<file path="src/rtl/hazard_pkg.sv">
// Shared types and limits for the pipeline hazard controller.
package hazard_pkg;

    localparam int unsigned LOAD_LAT_MAX    = 4;
    localparam int unsigned FLUSH_DEPTH_MAX = 3;

    // Largest value the sequencing counter ever holds (LAT-1 or DEPTH-1).
    localparam int unsigned SEQ_MAX   = (LOAD_LAT_MAX > FLUSH_DEPTH_MAX) ?
                                        (LOAD_LAT_MAX - 1) : (FLUSH_DEPTH_MAX - 1);
    localparam int unsigned SEQ_CNT_W = $clog2(SEQ_MAX + 1);

    typedef enum logic [1:0] {
        StRun,
        StLstall,
        StFlush,
        StHalt
    } state_e;

endpackage

</file>
<file path="src/rtl/hazard_ctrl_if.sv">
// Pipeline-side signal bundle of the hazard controller.
interface hazard_ctrl_if #(
    parameter int unsigned REG_W = 5,
    parameter int unsigned CNT_W = 16
);
    logic [REG_W-1:0] if_id_rs;
    logic [REG_W-1:0] if_id_rt;
    logic             if_id_uses_rt;
    logic [REG_W-1:0] id_ex_rt;
    logic             id_ex_mem_read;
    logic             pc_src;
    logic             brk;
    logic             resume;
    logic             pc_write;
    logic             if_id_write;
    logic             if_id_flush;
    logic             id_ex_bubble;
    logic             ex_mem_bubble;
    logic             halted;
    logic [CNT_W-1:0] stall_cycles;

    modport master (
        output if_id_rs, if_id_rt, if_id_uses_rt, id_ex_rt, id_ex_mem_read,
               pc_src, brk, resume,
        input  pc_write, if_id_write, if_id_flush, id_ex_bubble, ex_mem_bubble,
               halted, stall_cycles
    );

    modport slave (
        input  if_id_rs, if_id_rt, if_id_uses_rt, id_ex_rt, id_ex_mem_read,
               pc_src, brk, resume,
        output pc_write, if_id_write, if_id_flush, id_ex_bubble, ex_mem_bubble,
               halted, stall_cycles
    );

endinterface

</file>
<file path="src/rtl/sat_counter.sv">
// Enable-driven up counter that sticks at its all-ones value.
module sat_counter #(
    parameter int unsigned CNT_W = 16
) (
    input  logic             clk,
    input  logic             rst,
    input  logic             i_en,
    output logic [CNT_W-1:0] o_count
);

    logic [CNT_W-1:0] r_count;

    // Count enabled cycles, holding once every bit is set.
    always_ff @(posedge clk or posedge rst) begin
        if (rst) begin
            r_count <= '0;
        end else if (i_en && (r_count != '1)) begin
            r_count <= r_count + CNT_W'(1);
        end
    end

    assign o_count = r_count;

endmodule

</file>
<file path="src/rtl/hazard_ctrl.sv">
// Load-use stall, redirect flush and break/halt control for a 5-stage pipeline.
module hazard_ctrl
    import hazard_pkg::*;
#(
    parameter int unsigned REG_W       = 5,
    parameter int unsigned LOAD_LAT    = 1,
    parameter int unsigned FLUSH_DEPTH = 1,
    parameter int unsigned CNT_W       = 16
) (
    input logic          clk,
    input logic          rst,
    hazard_ctrl_if.slave bus
);

    localparam logic [SEQ_CNT_W-1:0] LSTALL_INIT = SEQ_CNT_W'(LOAD_LAT - 1);
    localparam logic [SEQ_CNT_W-1:0] FLUSH_INIT  = SEQ_CNT_W'(FLUSH_DEPTH - 1);
    localparam logic [SEQ_CNT_W-1:0] CNT_ONE     = SEQ_CNT_W'(1);

    state_e               r_state;
    logic [SEQ_CNT_W-1:0] r_cnt;

    logic [REG_W-1:0] w_rs;
    logic [REG_W-1:0] w_rt;
    logic [REG_W-1:0] w_ex_rt;
    logic             w_hazard;
    logic             w_pc_write;
    logic             w_if_id_write;
    logic             w_if_id_flush;
    logic             w_id_ex_bubble;
    logic             w_ex_mem_bubble;
    logic             w_halted;
    logic             w_cnt_en;

    assign w_rs    = bus.if_id_rs;
    assign w_rt    = bus.if_id_rt;
    assign w_ex_rt = bus.id_ex_rt;

    // Register 0 is hard-wired, so a load targeting it never creates a dependency.
    assign w_hazard = bus.id_ex_mem_read & (w_ex_rt != '0) &
                      ((w_ex_rt == w_rs) | (bus.if_id_uses_rt & (w_ex_rt == w_rt)));

    // State and sequencing counter; brk outranks redirect, redirect abandons a load stall.
    always_ff @(posedge clk or posedge rst) begin
        if (rst) begin
            r_state <= StRun;
            r_cnt   <= '0;
        end else begin
            unique case (r_state)
                StRun, StLstall: begin
                    if (bus.brk) begin
                        r_state <= StHalt;
                        r_cnt   <= '0;
                    end else if (bus.pc_src) begin
                        r_state <= (FLUSH_DEPTH > 1) ? StFlush : StRun;
                        r_cnt   <= (FLUSH_DEPTH > 1) ? FLUSH_INIT : '0;
                    end else if (r_state == StLstall) begin
                        if (r_cnt <= CNT_ONE) begin
                            r_state <= StRun;
                            r_cnt   <= '0;
                        end else begin
                            r_cnt <= r_cnt - CNT_ONE;
                        end
                    end else if (w_hazard && (LOAD_LAT > 1)) begin
                        r_state <= StLstall;
                        r_cnt   <= LSTALL_INIT;
                    end
                end
                StFlush: begin
                    if (bus.brk) begin
                        r_state <= StHalt;
                        r_cnt   <= '0;
                    end else if (bus.pc_src) begin
                        r_cnt <= FLUSH_INIT;
                    end else if (r_cnt <= CNT_ONE) begin
                        r_state <= StRun;
                        r_cnt   <= '0;
                    end else begin
                        r_cnt <= r_cnt - CNT_ONE;
                    end
                end
                StHalt: begin
                    if (bus.resume) begin
                        r_state <= StRun;
                    end
                end
                default: begin
                    r_state <= StRun;
                    r_cnt   <= '0;
                end
            endcase
        end
    end

    // Pipeline controls decoded from state and current inputs; reset forces a full squash.
    always_comb begin
        w_pc_write      = 1'b1;
        w_if_id_write   = 1'b1;
        w_if_id_flush   = 1'b0;
        w_id_ex_bubble  = 1'b0;
        w_ex_mem_bubble = 1'b0;
        w_halted        = 1'b0;
        if (rst) begin
            w_pc_write      = 1'b0;
            w_if_id_write   = 1'b0;
            w_if_id_flush   = 1'b1;
            w_id_ex_bubble  = 1'b1;
            w_ex_mem_bubble = 1'b1;
        end else begin
            unique case (r_state)
                StRun, StLstall: begin
                    if (bus.brk || bus.pc_src) begin
                        w_pc_write      = ~bus.brk;
                        w_if_id_write   = 1'b0;
                        w_if_id_flush   = 1'b1;
                        w_id_ex_bubble  = 1'b1;
                        w_ex_mem_bubble = 1'b1;
                    end else if ((r_state == StLstall) || w_hazard) begin
                        w_pc_write     = 1'b0;
                        w_if_id_write  = 1'b0;
                        w_id_ex_bubble = 1'b1;
                    end
                end
                StFlush: begin
                    w_pc_write      = ~bus.brk;
                    w_if_id_write   = 1'b0;
                    w_if_id_flush   = 1'b1;
                    w_id_ex_bubble  = 1'b1;
                    w_ex_mem_bubble = bus.brk;
                end
                StHalt: begin
                    w_pc_write     = 1'b0;
                    w_if_id_write  = 1'b0;
                    w_id_ex_bubble = 1'b1;
                    w_halted       = 1'b1;
                end
                default: begin
                    w_pc_write    = 1'b0;
                    w_if_id_write = 1'b0;
                end
            endcase
        end
    end

    assign w_cnt_en = ~w_pc_write & (r_state != StHalt) & ~rst;

    sat_counter #(
        .CNT_W (CNT_W)
    ) u_stall_cnt (
        .clk     (clk),
        .rst     (rst),
        .i_en    (w_cnt_en),
        .o_count (bus.stall_cycles)
    );

    assign bus.pc_write      = w_pc_write;
    assign bus.if_id_write   = w_if_id_write;
    assign bus.if_id_flush   = w_if_id_flush;
    assign bus.id_ex_bubble  = w_id_ex_bubble;
    assign bus.ex_mem_bubble = w_ex_mem_bubble;
    assign bus.halted        = w_halted;

endmodule

</file>
<file path="src/flat_wrapper.sv">
// flat-port wrapper written by rule: the top's interface ports become plain ports
module hazard_ctrl_flat import hazard_pkg::*;
#(
    parameter int unsigned REG_W       = 5,
    parameter int unsigned LOAD_LAT    = 1,
    parameter int unsigned FLUSH_DEPTH = 1,
    parameter int unsigned CNT_W       = 16
)
  (clk, rst, bus_if_id_rs, bus_if_id_rt, bus_if_id_uses_rt, bus_id_ex_rt, bus_id_ex_mem_read, bus_pc_src, bus_brk, bus_resume, bus_pc_write, bus_if_id_write, bus_if_id_flush, bus_id_ex_bubble, bus_ex_mem_bubble, bus_halted, bus_stall_cycles);
  hazard_ctrl_if #(.REG_W(REG_W), .CNT_W(CNT_W)) bus_i ();
  input logic clk;
  input logic rst;
  input wire logic [$bits(bus_i.if_id_rs)-1:0] bus_if_id_rs;
  input wire logic [$bits(bus_i.if_id_rt)-1:0] bus_if_id_rt;
  input wire logic [$bits(bus_i.if_id_uses_rt)-1:0] bus_if_id_uses_rt;
  input wire logic [$bits(bus_i.id_ex_rt)-1:0] bus_id_ex_rt;
  input wire logic [$bits(bus_i.id_ex_mem_read)-1:0] bus_id_ex_mem_read;
  input wire logic [$bits(bus_i.pc_src)-1:0] bus_pc_src;
  input wire logic [$bits(bus_i.brk)-1:0] bus_brk;
  input wire logic [$bits(bus_i.resume)-1:0] bus_resume;
  output wire logic [$bits(bus_i.pc_write)-1:0] bus_pc_write;
  output wire logic [$bits(bus_i.if_id_write)-1:0] bus_if_id_write;
  output wire logic [$bits(bus_i.if_id_flush)-1:0] bus_if_id_flush;
  output wire logic [$bits(bus_i.id_ex_bubble)-1:0] bus_id_ex_bubble;
  output wire logic [$bits(bus_i.ex_mem_bubble)-1:0] bus_ex_mem_bubble;
  output wire logic [$bits(bus_i.halted)-1:0] bus_halted;
  output wire logic [$bits(bus_i.stall_cycles)-1:0] bus_stall_cycles;
  assign bus_i.if_id_rs = bus_if_id_rs;
  assign bus_i.if_id_rt = bus_if_id_rt;
  assign bus_i.if_id_uses_rt = bus_if_id_uses_rt;
  assign bus_i.id_ex_rt = bus_id_ex_rt;
  assign bus_i.id_ex_mem_read = bus_id_ex_mem_read;
  assign bus_i.pc_src = bus_pc_src;
  assign bus_i.brk = bus_brk;
  assign bus_i.resume = bus_resume;
  assign bus_pc_write = bus_i.pc_write;
  assign bus_if_id_write = bus_i.if_id_write;
  assign bus_if_id_flush = bus_i.if_id_flush;
  assign bus_id_ex_bubble = bus_i.id_ex_bubble;
  assign bus_ex_mem_bubble = bus_i.ex_mem_bubble;
  assign bus_halted = bus_i.halted;
  assign bus_stall_cycles = bus_i.stall_cycles;
  hazard_ctrl #(.REG_W(REG_W), .LOAD_LAT(LOAD_LAT), .FLUSH_DEPTH(FLUSH_DEPTH), .CNT_W(CNT_W)) u_core (.clk(clk), .rst(rst), .bus(bus_i));
endmodule
</file>
<file path="config.mk">
export PLATFORM = asap7
export DESIGN_NAME = hazard_ctrl_flat
export DESIGN_NICKNAME = d
export VERILOG_FILES = /design/src/rtl/hazard_pkg.sv /design/src/rtl/hazard_ctrl_if.sv /design/src/rtl/sat_counter.sv /design/src/rtl/hazard_ctrl.sv /design/src/flat_wrapper.sv
export SDC_FILE = /design/constraint.sdc
export NUM_CORES = 1
export LEC_CHECK = 0
export BUFFER_PORTS_ARGS = -buffer_cell BUFx2_ASAP7_75t_R
export CORE_MARGIN = 2
export CORE_UTILIZATION = 55
export CORNER = TC
export CTS_BUF_LIST = BUFx16f_ASAP7_75t_R
export CTS_CLUSTER_DIAMETER = 8
export DETAILED_ROUTE_END_ITERATION = 10
export GPL_ROUTABILITY_DRIVEN = 0
export HOLD_SLACK_MARGIN = 5.0
export PLACE_DENSITY = 0.92
export SYNTH_ARGS = -nofsm -noshare
export SYNTH_HDL_FRONTEND = slang
export SYNTH_SLANG_ARGS = --single-unit
export TNS_END_PERCENT = 50
</file>
<file path="constraint.sdc">
# times in ps, capacitances in fF
create_clock -name clk -period 660 [get_ports clk]
set_input_delay 66 -clock clk [delete_from_list [all_inputs] [get_ports clk]]
set_output_delay 66 -clock clk [all_outputs]
set_load 2 [all_outputs]
</file>
# After elaboration in Yosys (flattened, before gate mapping)
# Index checks and enable logic that the tools add are counted.
dict set report totals {
  reg_bits 20
  in_bits 22
  out_inout_bits 22
  elab_cells 68
}
dict set report classes {
  add_sub_neg 2
  n_lt_le_gt_ge 1
  n_eq_ne 10
  n_mux 33
  n_bitwise 9
  reduce_logical 10
}
# operator count
set ops {}
lappend ops {{$mux W2} 13}
lappend ops {{$add A16 B1 Y16 const B} 1}
lappend ops {{$ne A16 B16 Y1 const B} 1}
lappend ops {{$mux W1} 13}
lappend ops {{$eq A5 B5 Y1} 2}
lappend ops {{$pmux W1 S2} 4}
lappend ops {{$pmux W2 S3} 1}
lappend ops {{$and A1 B1 Y1} 5}
lappend ops {{$reduce_bool A5 Y1} 1}
lappend ops {{$eq A2 B2 Y1 const B} 2}
lappend ops {{$ne A2 B2 Y1 const B} 2}
lappend ops {{$ne A4 B3 Y1 const B} 1}
lappend ops {{$pmux W2 S2} 1}
lappend ops {{$reduce_or A2 Y1} 2}
lappend ops {{$ne A3 B3 Y1 const B} 1}
lappend ops {{$not A1 Y1} 3}
lappend ops {{$pmux W1 S3} 1}
lappend ops {{$reduce_and A3 Y1} 1}
lappend ops {{$eq A2 B1 Y1 const B} 1}
lappend ops {{$le A2 B1 Y1 const B} 1}
lappend ops {{$logic_not A2 Y1} 1}
lappend ops {{$logic_or A1 B1 Y1} 2}
lappend ops {{$reduce_and A2 Y1} 1}
lappend ops {{$reduce_bool A2 Y1} 1}
lappend ops {{3 further kinds} 3}

# Longest topological paths before layout
# Gate-level depths: netlist of run 1.
dict set report logic_depth {
  word_depth 13
  depth_mapped 8
  mapped_depth_nobuf 6
}

# Cells and area by module
# Synthesis of run 1 repeated with hierarchy kept, for this count alone.
dict set report hier_totals {
  hier_cells 142
  area_unflattened_um2 20.120
}
# mod instances cells_each area_per_inst_um2 seq_area_each_um2
set by_module_without_submodules {}
lappend by_module_without_submodules {sat_counter 1 80 12.539 6.065}
lappend by_module_without_submodules {hazard_ctrl 1 62 7.582 1.516}

# Worst setup path after synthesis of run 1
# Ideal clock, no wire load.
dict set report synth_timing {
  path_type {reg-to-reg}
  from {register u_core.u_stall_cnt.r_count[1], in the netlist u_core.u_stall_cnt.o_count[1]}
  to {register u_core.u_stall_cnt.r_count[3], in the netlist u_core.u_stall_cnt.o_count[3]}
  setup_time_ps 28.6
  arrival_time_ps 290.6
  t_required_ps 631.4
  path_slack_ps 340.7
  stages_incl_launch_ff 8
  n_path_buf 1
  period_less_slack_ps 319.3
  cell_sequence {DFFASRHQNx1 OR5x1 OR5x1 OA33x2 AND3x2 BUFx6f AND3x2 XNOR2x1}
}
dict set report synth_via {
  elab_chain_cells 2
  word_cells_on_any_way 3
  classes_between {add/sub (1); eq/ne (1); reduce/logical (1)}
}
# item line
set synth_rtl {}
lappend synth_rtl {{start: declaration} sat_counter.sv:11} ;# logic [CNT_W-1:0] r_count;
lappend synth_rtl {{start signal: assignment} sat_counter.sv:18} ;# r_count <= r_count + CNT_W'(1);
lappend synth_rtl {{parallel branches: the longest is 2 deep, another holds $add A16 B1 Y16} n/a}
# Several ways; the timed one is not identified.
# A chain may end at the register's enable or synchronous reset.

# Worst setup path in the final report of run 1
dict set report layout_timing {
  from {input bus_id_ex_rt[1]}
  to {output bus_pc_write}
}
dict set report layout_via {
  elab_chain_cells 9
  word_cells_on_any_way 12
  classes_between {eq/ne (2); mux (4); bitwise (4); reduce/logical (2)}
}
# item line
set layout_rtl {}
lappend layout_rtl {{start: declaration} flat_wrapper.sv:16} ;# input wire logic [$bits(bus_i.id_ex_rt)-1:0] bus_id_ex_rt;
lappend layout_rtl {{$eq A5 B5 Y1} hazard_ctrl.sv:40} ;# ((w_ex_rt == w_rs) | (bus.if_id_uses_rt & (w_ex_rt == w_rt)));
lappend layout_rtl {{$and A1 B1 Y1} hazard_ctrl.sv:40}
lappend layout_rtl {{$or A1 B1 Y1} hazard_ctrl.sv:40}
lappend layout_rtl {{$and A1 B1 Y1 *} hazard_ctrl.sv:39} ;# assign w_hazard = bus.id_ex_mem_read & (w_ex_rt != '0) &
lappend layout_rtl {{$logic_or A1 B1 Y1 *} hazard_ctrl.sv:117} ;# end else if ((r_state == StLstall) || w_hazard) begin
lappend layout_rtl {{$mux W1 *} hazard_ctrl.sv:117}
lappend layout_rtl {{$mux W1 *} hazard_ctrl.sv:111} ;# if (bus.brk || bus.pc_src) begin
lappend layout_rtl {{$pmux W1 S3 *} hazard_ctrl.sv:109} ;# unique case (r_state)
lappend layout_rtl {{$mux W1 *} hazard_ctrl.sv:102} ;# if (rst) begin
lappend layout_rtl {{end: declaration} flat_wrapper.sv:21} ;# output wire logic [$bits(bus_i.pc_write)-1:0] bus_pc_write;
# Every way passes the cells marked *; elsewhere a longest branch is shown, timed or not.

==> results of run 1 <==
[logic make-up after synthesis]
family,count (synthesis),synth area share
simple gates,45,0.221
xor+xnor,21,0.175
compound gates,26,0.146
other cells,1,0.00221
flops,20,0.382
buf+inv,29,0.0743
[worst max-delay path, cell delays in order]
cell,delay (ps)
BUFx2,20
XNOR2x2,30
AND5x1,44
AO21x1,19
AO21x1,33
NOR2x1,23
AO21x1,26
BUFx2,22
[report_power, final]
group	switching (uW)	total, uW	internal (uW)
Clock	13.7	45.8	32.1
Combinational	43.2	86.5	43.3
Sequential	17.9	72.3	54.4
Total	74.9	205	130
[area by class of cell]
class                   instances  share of cell area
clock buffers                   3              0.0374
clock inverters                 1             0.00283
inverters                      26              0.0453
multi-input cells              92               0.417
flip-flops and latches         20               0.294
well taps                      42              0.0476
tie cells                      20              0.0340
repair buffers                 43               0.122
[per-layer routing]
| layer | vias up | global-route usage | wire, um |
|---|---|---|---|
| M1 | 560 | - | - |
| M2 | 800 | 0.0984 | 138 |
| M3 | 110 | 0.109 | 206 |
| M4 | 21 | 0.0334 | 62 |
| M5 | 0 | 0.0172 | 13 |
| M6 | 0 | 0 | 0 |
| M7 | - | 0 | 0 |
[cell usage in the layout, fill, tap and decap left out, drive strengths merged]
cell type	netlist	layout
OA22	1	1
OR3	1	1
NAND2	3	3
AND2	5	5
AOI21	4	4
AND3	8	8
OR4	3	3
AOI221	1	1
AO211	1	1
XNOR2	21	21
OA21	8	8
AO21	10	10
DFFASRHQN	20	20
NOR2	9	9
TIEHI	1	20
AND5	1	1
OR2	6	6
OA33	1	1
BUF	3	46
OR5	3	3
AND4	6	6
INV	26	27
[final timing paths]
| check | startpoint | end | slack [ps] | cells past startpoint |
|---|---|---|---|---|
| setup / recovery | bus_id_ex_rt[1] | bus_pc_write | 311 | 8 |
| max in group asynchronous | rst | u_core.u_stall_cnt.o_count[8]$_DFFE_PP0P_ | 543 | 2 |
| hold / removal | bus_brk | u_core.r_state[1]$_DFFE_PP0P_ | 62 | 2 |
| hold reg to reg | u_core.u_stall_cnt.o_count[5]$_DFFE_PP0P_ | u_core.u_stall_cnt.o_count[5]$_DFFE_PP0P_ | 62 | 1 |
| min in group asynchronous | rst | u_core.r_cnt[0]$_DFFE_PP0P_ | 82 | 2 |
| setup reg to reg | u_core.u_stall_cnt.o_count[1]$_DFFE_PP0P_ | u_core.u_stall_cnt.o_count[12]$_DFFE_PP0P_ | 322 | 6 |
[sequential cells by signal (all words and copies together) (netlist names)]
signal,flops
u_core.u_stall_cnt.o_count,16
u_core.r_cnt,2
u_core.r_state,2
[metrics by stage]
| stage | hold slack, ps | power [uW] | setup slack, ps | instances |
|---|---|---|---|---|
| after floorplan | 59.1 | 136 | 341 | 161 |
| after global placement | 61.0 | 157 | 317 | 243 |
| after detailed placement | 62.1 | 160 | 312 | 243 |
| after CTS | 61.3 | 206 | 312 | 247 |
| after global routing | 61.8 | 213 | 304 | 247 |
| final | 61.9 | 205 | 311 | 247 |
==> out/summary.md, run 1 <==
The count of final max-slew check failures came out at 0. Counting the fill cells in the layout gives 152. 0 antenna diodes ended up in the layout. The register bit total from synthesis was 20; the estimated wirelength of the detail-placed design was 356 um. The ratio of final minimum period to clock period was 0.529; the portion of the post-synthesis area used by sequential elements was 0.382.

The count of buffers inserted at the top-level ports was 43; the accumulated negative setup slack was 0 ps. The count of mapped cells out of synthesis was 142; the data arrival time at the worst-slack endpoint was 283 ps. The width of the die came out at 10.0 um.

Yosys attributes the largest share of cell area to DFFASRHQNx1, XNOR2x2, XNOR2x1, INVx1, AO21x1. The run gives 0 as the number of maximum-capacitance constraint violations. The first global-routing pass estimated 687 um of wire. After detailed routing, the total wire length is 419 um. For the worst-case headroom to the max-slew limit, the log shows 0.475.

Setup repair after global routing left no endpoint under its margin. The worst min-delay path class is input pin to flop. Once detail routing completed, the nets flagged for antenna violations numbered 0.

Once the clock tree was built, the setup fixing pass inserted 0 buffers. The net count of the finished layout is 228. Across the VDD grid, the largest voltage drop is 0.00288 V. The largest net degree at the start of global routing came out at 21. In the post-synthesis netlist, the cell with the most instances is INVx1. The power per cell area works out to 7950 nW/um2. TritonCTS built the clock tree. The worst path in the final design needs a cycle of 349 ps, including I/O delays and setup. The number of clock buffers added by TritonCTS is 3.

The count of boundary I/O pins is 44, and the residual DRC count is 0. After detailed routing, the average wire length per cell comes to 1.70 um. The analysis attributes to cell leakage a power of 0.0197 uW.

The synthesized cell area is 19.8 um2, and the floorplan die height is 10.0 um. The proportion of register bits with asynchronous set or reset after synthesis works out to 1.00. The remaining global-route overflow came out at 0. The tools report the element type at the critical path start as an input pin. Buffer type at the clock tree root: BUFx16f.

The core region is 33.7 um2. Number of detailed-route iterations in the first pass: 2. The detailed-route via count was 1,491; the buffer levels on the longest clock path was 2. The placed standard-cell area was 24.7 um2.

From synthesis to final layout, the design area changed by 29.9%. Hold repair after CTS inserted 0 buffers. The tools report the multi-input combinational cell area as 10.7 um2.

The run finished with clean final reports. The overall routing resource usage came out at 0.0529. The mean instance size in the synthesized netlist is 0.140 um2, and the maximum operating frequency is 2.86 GHz.

The largest area contributor in the netlist was DFFASRHQNx1. The most common flop cell mapped by yosys was DFFASRHQNx1. Clock-pin transition on the worst setup and hold timing paths: 10 ps. The worst setup path is of the input pin to output port kind.

For this block, the initial DRC count from the detailed router was 37. STA puts the critical path data required time at 594 ps. The area share of the largest cell type after synthesis works out to 0.382. The fraction of layout cells with a size suffix above 1 was 0.449; the full die area was 100 um2.

The tools report the largest clock skew in the final design as 2.15 ps. By count the netlist is led by INVx1, DFFASRHQNx1, XNOR2x2. The sort of element at the end of the critical path is an output port. The starting density of the core was 0.589; the CTS H-tree depth was 1. After routing the design area is 25.7 um2.

Clock tree synthesis found a total of 20 sinks. Post-cts resize count: 0. After synthesis, the netlist uses 30 different library cells. The largest fanout on the critical path works out to 5. The total count of hold-check failures in the final report came out at 0. The post-layout utilization of the core came out at 0.765. The register area is 7.58 um2. Number of global-route vias before repair: 1,463. Setup violations remaining at the end of the flow were counted as 0. Using the TritonRoute via totals, the vias-per-cell ratio works out to 6.04. The number of core rows is 21, and the count of warnings emitted by yosys is 1. Transition time of the tightest slew-check pin: 168 ps. The clock reaches the later pin of the worst-skew pair after 37 ps.
No activity file was read; power rests on OpenSTA's default activity.
==> inputs of run 2 (changes only) <==
--- a/config.mk
+++ b/config.mk
@@ -7,14 +7,14 @@
 export LEC_CHECK = 0
 export BUFFER_PORTS_ARGS = -buffer_cell BUFx2_ASAP7_75t_R
 export CORE_MARGIN = 2
-export CORE_UTILIZATION = 55
+export CORE_UTILIZATION = 48
 export CORNER = TC
 export CTS_BUF_LIST = BUFx16f_ASAP7_75t_R
 export CTS_CLUSTER_DIAMETER = 8
 export DETAILED_ROUTE_END_ITERATION = 10
 export GPL_ROUTABILITY_DRIVEN = 0
 export HOLD_SLACK_MARGIN = 5.0
-export PLACE_DENSITY = 0.92
+export PLACE_DENSITY = 0.86
 export SYNTH_ARGS = -nofsm -noshare
 export SYNTH_HDL_FRONTEND = slang
 export SYNTH_SLANG_ARGS = --single-unit
==> constraint.sdc (replaced) <==
# times in ps, capacitances in fF
create_clock -name clk -period 310 [get_ports clk]
set_input_delay 31 -clock clk [delete_from_list [all_inputs] [get_ports clk]]
set_output_delay 31 -clock clk [all_outputs]
set_load 2 [all_outputs]
==> out/summary.md, run 2 (same netlist as run 1, synthesis figures left out) <==
The flow ran to the end, and the final reports show no timing, DRC or antenna violations. The logs give 3 (unchanged) for the CTS buffer count and 21 (-43%) for the violation count after the first detailed-routing iteration. The area growth from synthesis to layout is 39.3%. The tools report the largest net degree at the start of global routing as 21 (unchanged). Leaving out fill and tap cells, the most frequent cell in the layout is BUFx2. Floorplan die height: 10.4 um (+4.2%).

The width of the die works out to 10.4 um (+4.2%). The cell leakage power is 0.0221 uW (+12%). The number of vias per cell came out at 5.76 (-4.6%). Largest fanout on the critical path: 7 (+2).

The count of buffers inserted at the top-level ports is 43 (unchanged), and the starting density of the core is 0.501 (-0.0876). For the data arrival time at the worst-slack endpoint, the log shows 326 ps (+42 ps). The run gives 162 um (+17%) as the routed length on M2. For the final net count, the log shows 247 (+8.3%). The run gives 0 (unchanged) as the number of setup violations in the final report. The number of detailed-route iterations in the first pass was 2 (unchanged). Counting I/O delays and the setup requirement, the final critical path takes 306 ps. Antenna diode instance count: 0 (unchanged).

The remaining global-route overflow is 0 (unchanged), and the required time of the worst setup path is 329 ps (-265 ps). The worst-skew pair later-pin latency came out at 37 ps (about the same). The routed wire length on M4 came out at 68 um (+9.7%). STA classifies the critical path startpoint as a flop.

For the overall power of the completed layout, the log shows 478 uW (+130%). Setup repair after global routing could not meet its margin everywhere. The run gives 3.78 ps (-307 ps) as the final setup slack of the worst path. TritonCTS built the clock tree. The number of routed nets with antenna violations came out at 0 (unchanged).

The logs give 0.508 (+0.085) for the share of total power in combinational logic and 23 (+9.5%) for the number of core rows. The tools report the origin of the worst min-delay path as bus_brk. The wire length reported by the detailed router was 434 um (+3.6%); the maximum operating frequency was 3.27 GHz. In this run the worst hold path is classified as input pin to flop. The total count of hold-check failures in the final report is 0 (unchanged). The transition time of the tightest slew-check pin was 170 ps (+1.87 ps). The worst setup path category was flop to flop.

The routed length per placed instance came out at 1.61 um (-5.2%). For the count of final max-slew check failures, the log shows 0 (unchanged). The overall routing resource usage was 0.0482 (-0.00476); the number of clock sinks seen by CTS was 20 (unchanged). Full die area: 109 um2 (+8.6%). The largest clock skew in the final design is 2.22 ps (+0.0638 ps), and the worst-case headroom to the max-slew limit is 0.469 (-0.00584). The tools report the sort of element at the end of the critical path as a flop. The internal power is 310 uW (+140%), and the sequential group share of total power is 0.287 (-0.066). The detailed-route via count is 1,555 (+4.3%), and the power per cell area is 17,300 nW/um2 (+120%).

The launching instance or port of the critical path is u_core.u_stall_cnt.o_count[4]$_DFFE_PP0P_. Leaving out fill and tap cells, the most frequent cells in the layout are BUFx2, INVx1, DFFASRHQNx1, TIEHIx1, BUFx3. The tools report the hold-fix buffer count after cts as 0 (unchanged). The clock group share of total power was 0.205 (-0.019); the detailed-routed wire length on M3 was 195 um (-5.3%). The global-route wire length before repair was 687 um (unchanged); the buffer levels on the longest clock path was 2 (unchanged).

Flip-flop count of the largest register after layout: 16 (unchanged). The minimum setup slack after placement was -0.664 ps (-313 ps); the clock-pin transition on the worst setup and hold timing paths was 10 ps (about the same). The switching power as a share of total power is 0.351 (-0.0151). The tree is rooted in a BUFx16f. The run gives 355 um (-0.34%) as the estimated wirelength of the detail-placed design.

The ratio of final minimum period to clock period is 0.988, and the residual DRC count is 0 (unchanged). The CTS H-tree depth is 1 (unchanged), and the floorplan core area is 39.6 um2 (+17%). The tools report the accumulated negative setup slack as 0 ps (unchanged). The number of maximum-capacitance constraint violations was 0 (unchanged); the count of boundary I/O pins was 44 (unchanged). The tools report the maximum resistive drop on vdd as 0.00605 V (+110%). In this run the critical register-to-register path is launched from u_core.u_stall_cnt.o_count[4]$_DFFE_PP0P_. The net switching power figure was 168 uW (+120%); the number of global-route vias before repair was 1,420 (-2.9%).

The fraction of layout cells with a size suffix above 1 is 0.496 (+0.0468).
-- run 2: changes by cell type in the layout (fill, tap and decap cells not counted), sizes merged --
cell / delta
AND3: +1
BUF: +18
-- run 2: layout make-up --
cell class | count | area [um2]
fill | 200 | 11.9
sequential | 20 | 7.58
inverter | 26 | 1.17
clock buffer | 3 | 0.962
tie | 20 | 0.875
timing repair buffer | 61 | 4.71
clock inverter | 1 | 0.0583
tap | 46 | 1.34
multi-input combinational | 93 | 10.9
-- run 2: through the flow --
step	instances	hold slack [ps]	util	cell area, um2
final	270	25.8	0.698	27.6
after global routing	270	26.0	0.698	27.6
after CTS	267	25.0	0.691	27.4
after detailed placement	263	61.8	0.663	26.2
after global placement	263	61.4	0.663	26.2
after floorplan	161	41.7	-	20.7
-- run 2: critical path: stages (launching register included) --
cell         delay (ps)
DFFASRHQNx1          60
OR5x1                51
OR5x1                54
OA33x2               42
AND3x4               33
AND4x2               22
XNOR2x2              27
-- run 2: path summary, 6_finish.rpt --
path,to,slack (ps),cells past startpoint
max reg2reg,u_core.u_stall_cnt.o_count[12]$_DFFE_PP0P_,4,6
min reg2reg,u_core.u_stall_cnt.o_count[6]$_DFFE_PP0P_,62,1
max,u_core.u_stall_cnt.o_count[12]$_DFFE_PP0P_,4,6
min,u_core.r_state[1]$_DFFE_PP0P_,26,2
max in group asynchronous,u_core.u_stall_cnt.o_count[4]$_DFFE_PP0P_,226,2
min in group asynchronous,u_core.r_cnt[1]$_DFFE_PP0P_,49,2
-- run 2: layer usage --
layer	vias to the layer above	GRT usage	part of all wire
M7	-	0	0
M6	0	0	0
M1	604	-	-
M2	813	0.103	0.37
M4	16	0.0371	0.16
M5	0	0.0128	0.018
M3	122	0.0846	0.45
-- run 2: power by group through the flow --
| stage | logic [uW] | registers [uW] | clock network [uW] |
|---|---|---|---|
| 3_3_place_gp | 236 | 138 | 0 |
| 2_1_floorplan | 141 | 148 | 0 |
| 5_1_grt | 256 | 139 | 100 |
| 4_1_cts | 240 | 138 | 97.8 |
| 3_5_place_dp | 238 | 139 | 0 |
| 6_report | 243 | 137 | 97.9 |
-- run 2: timing repair --
item / 4_1_cts / 5_1_grt
pin swaps: 1 / 1
setup buffers: 0 / 2
endpoints found under the setup margin: 3 / 5
gates cloned: 0 / 1
resized for setup: 1 / 0
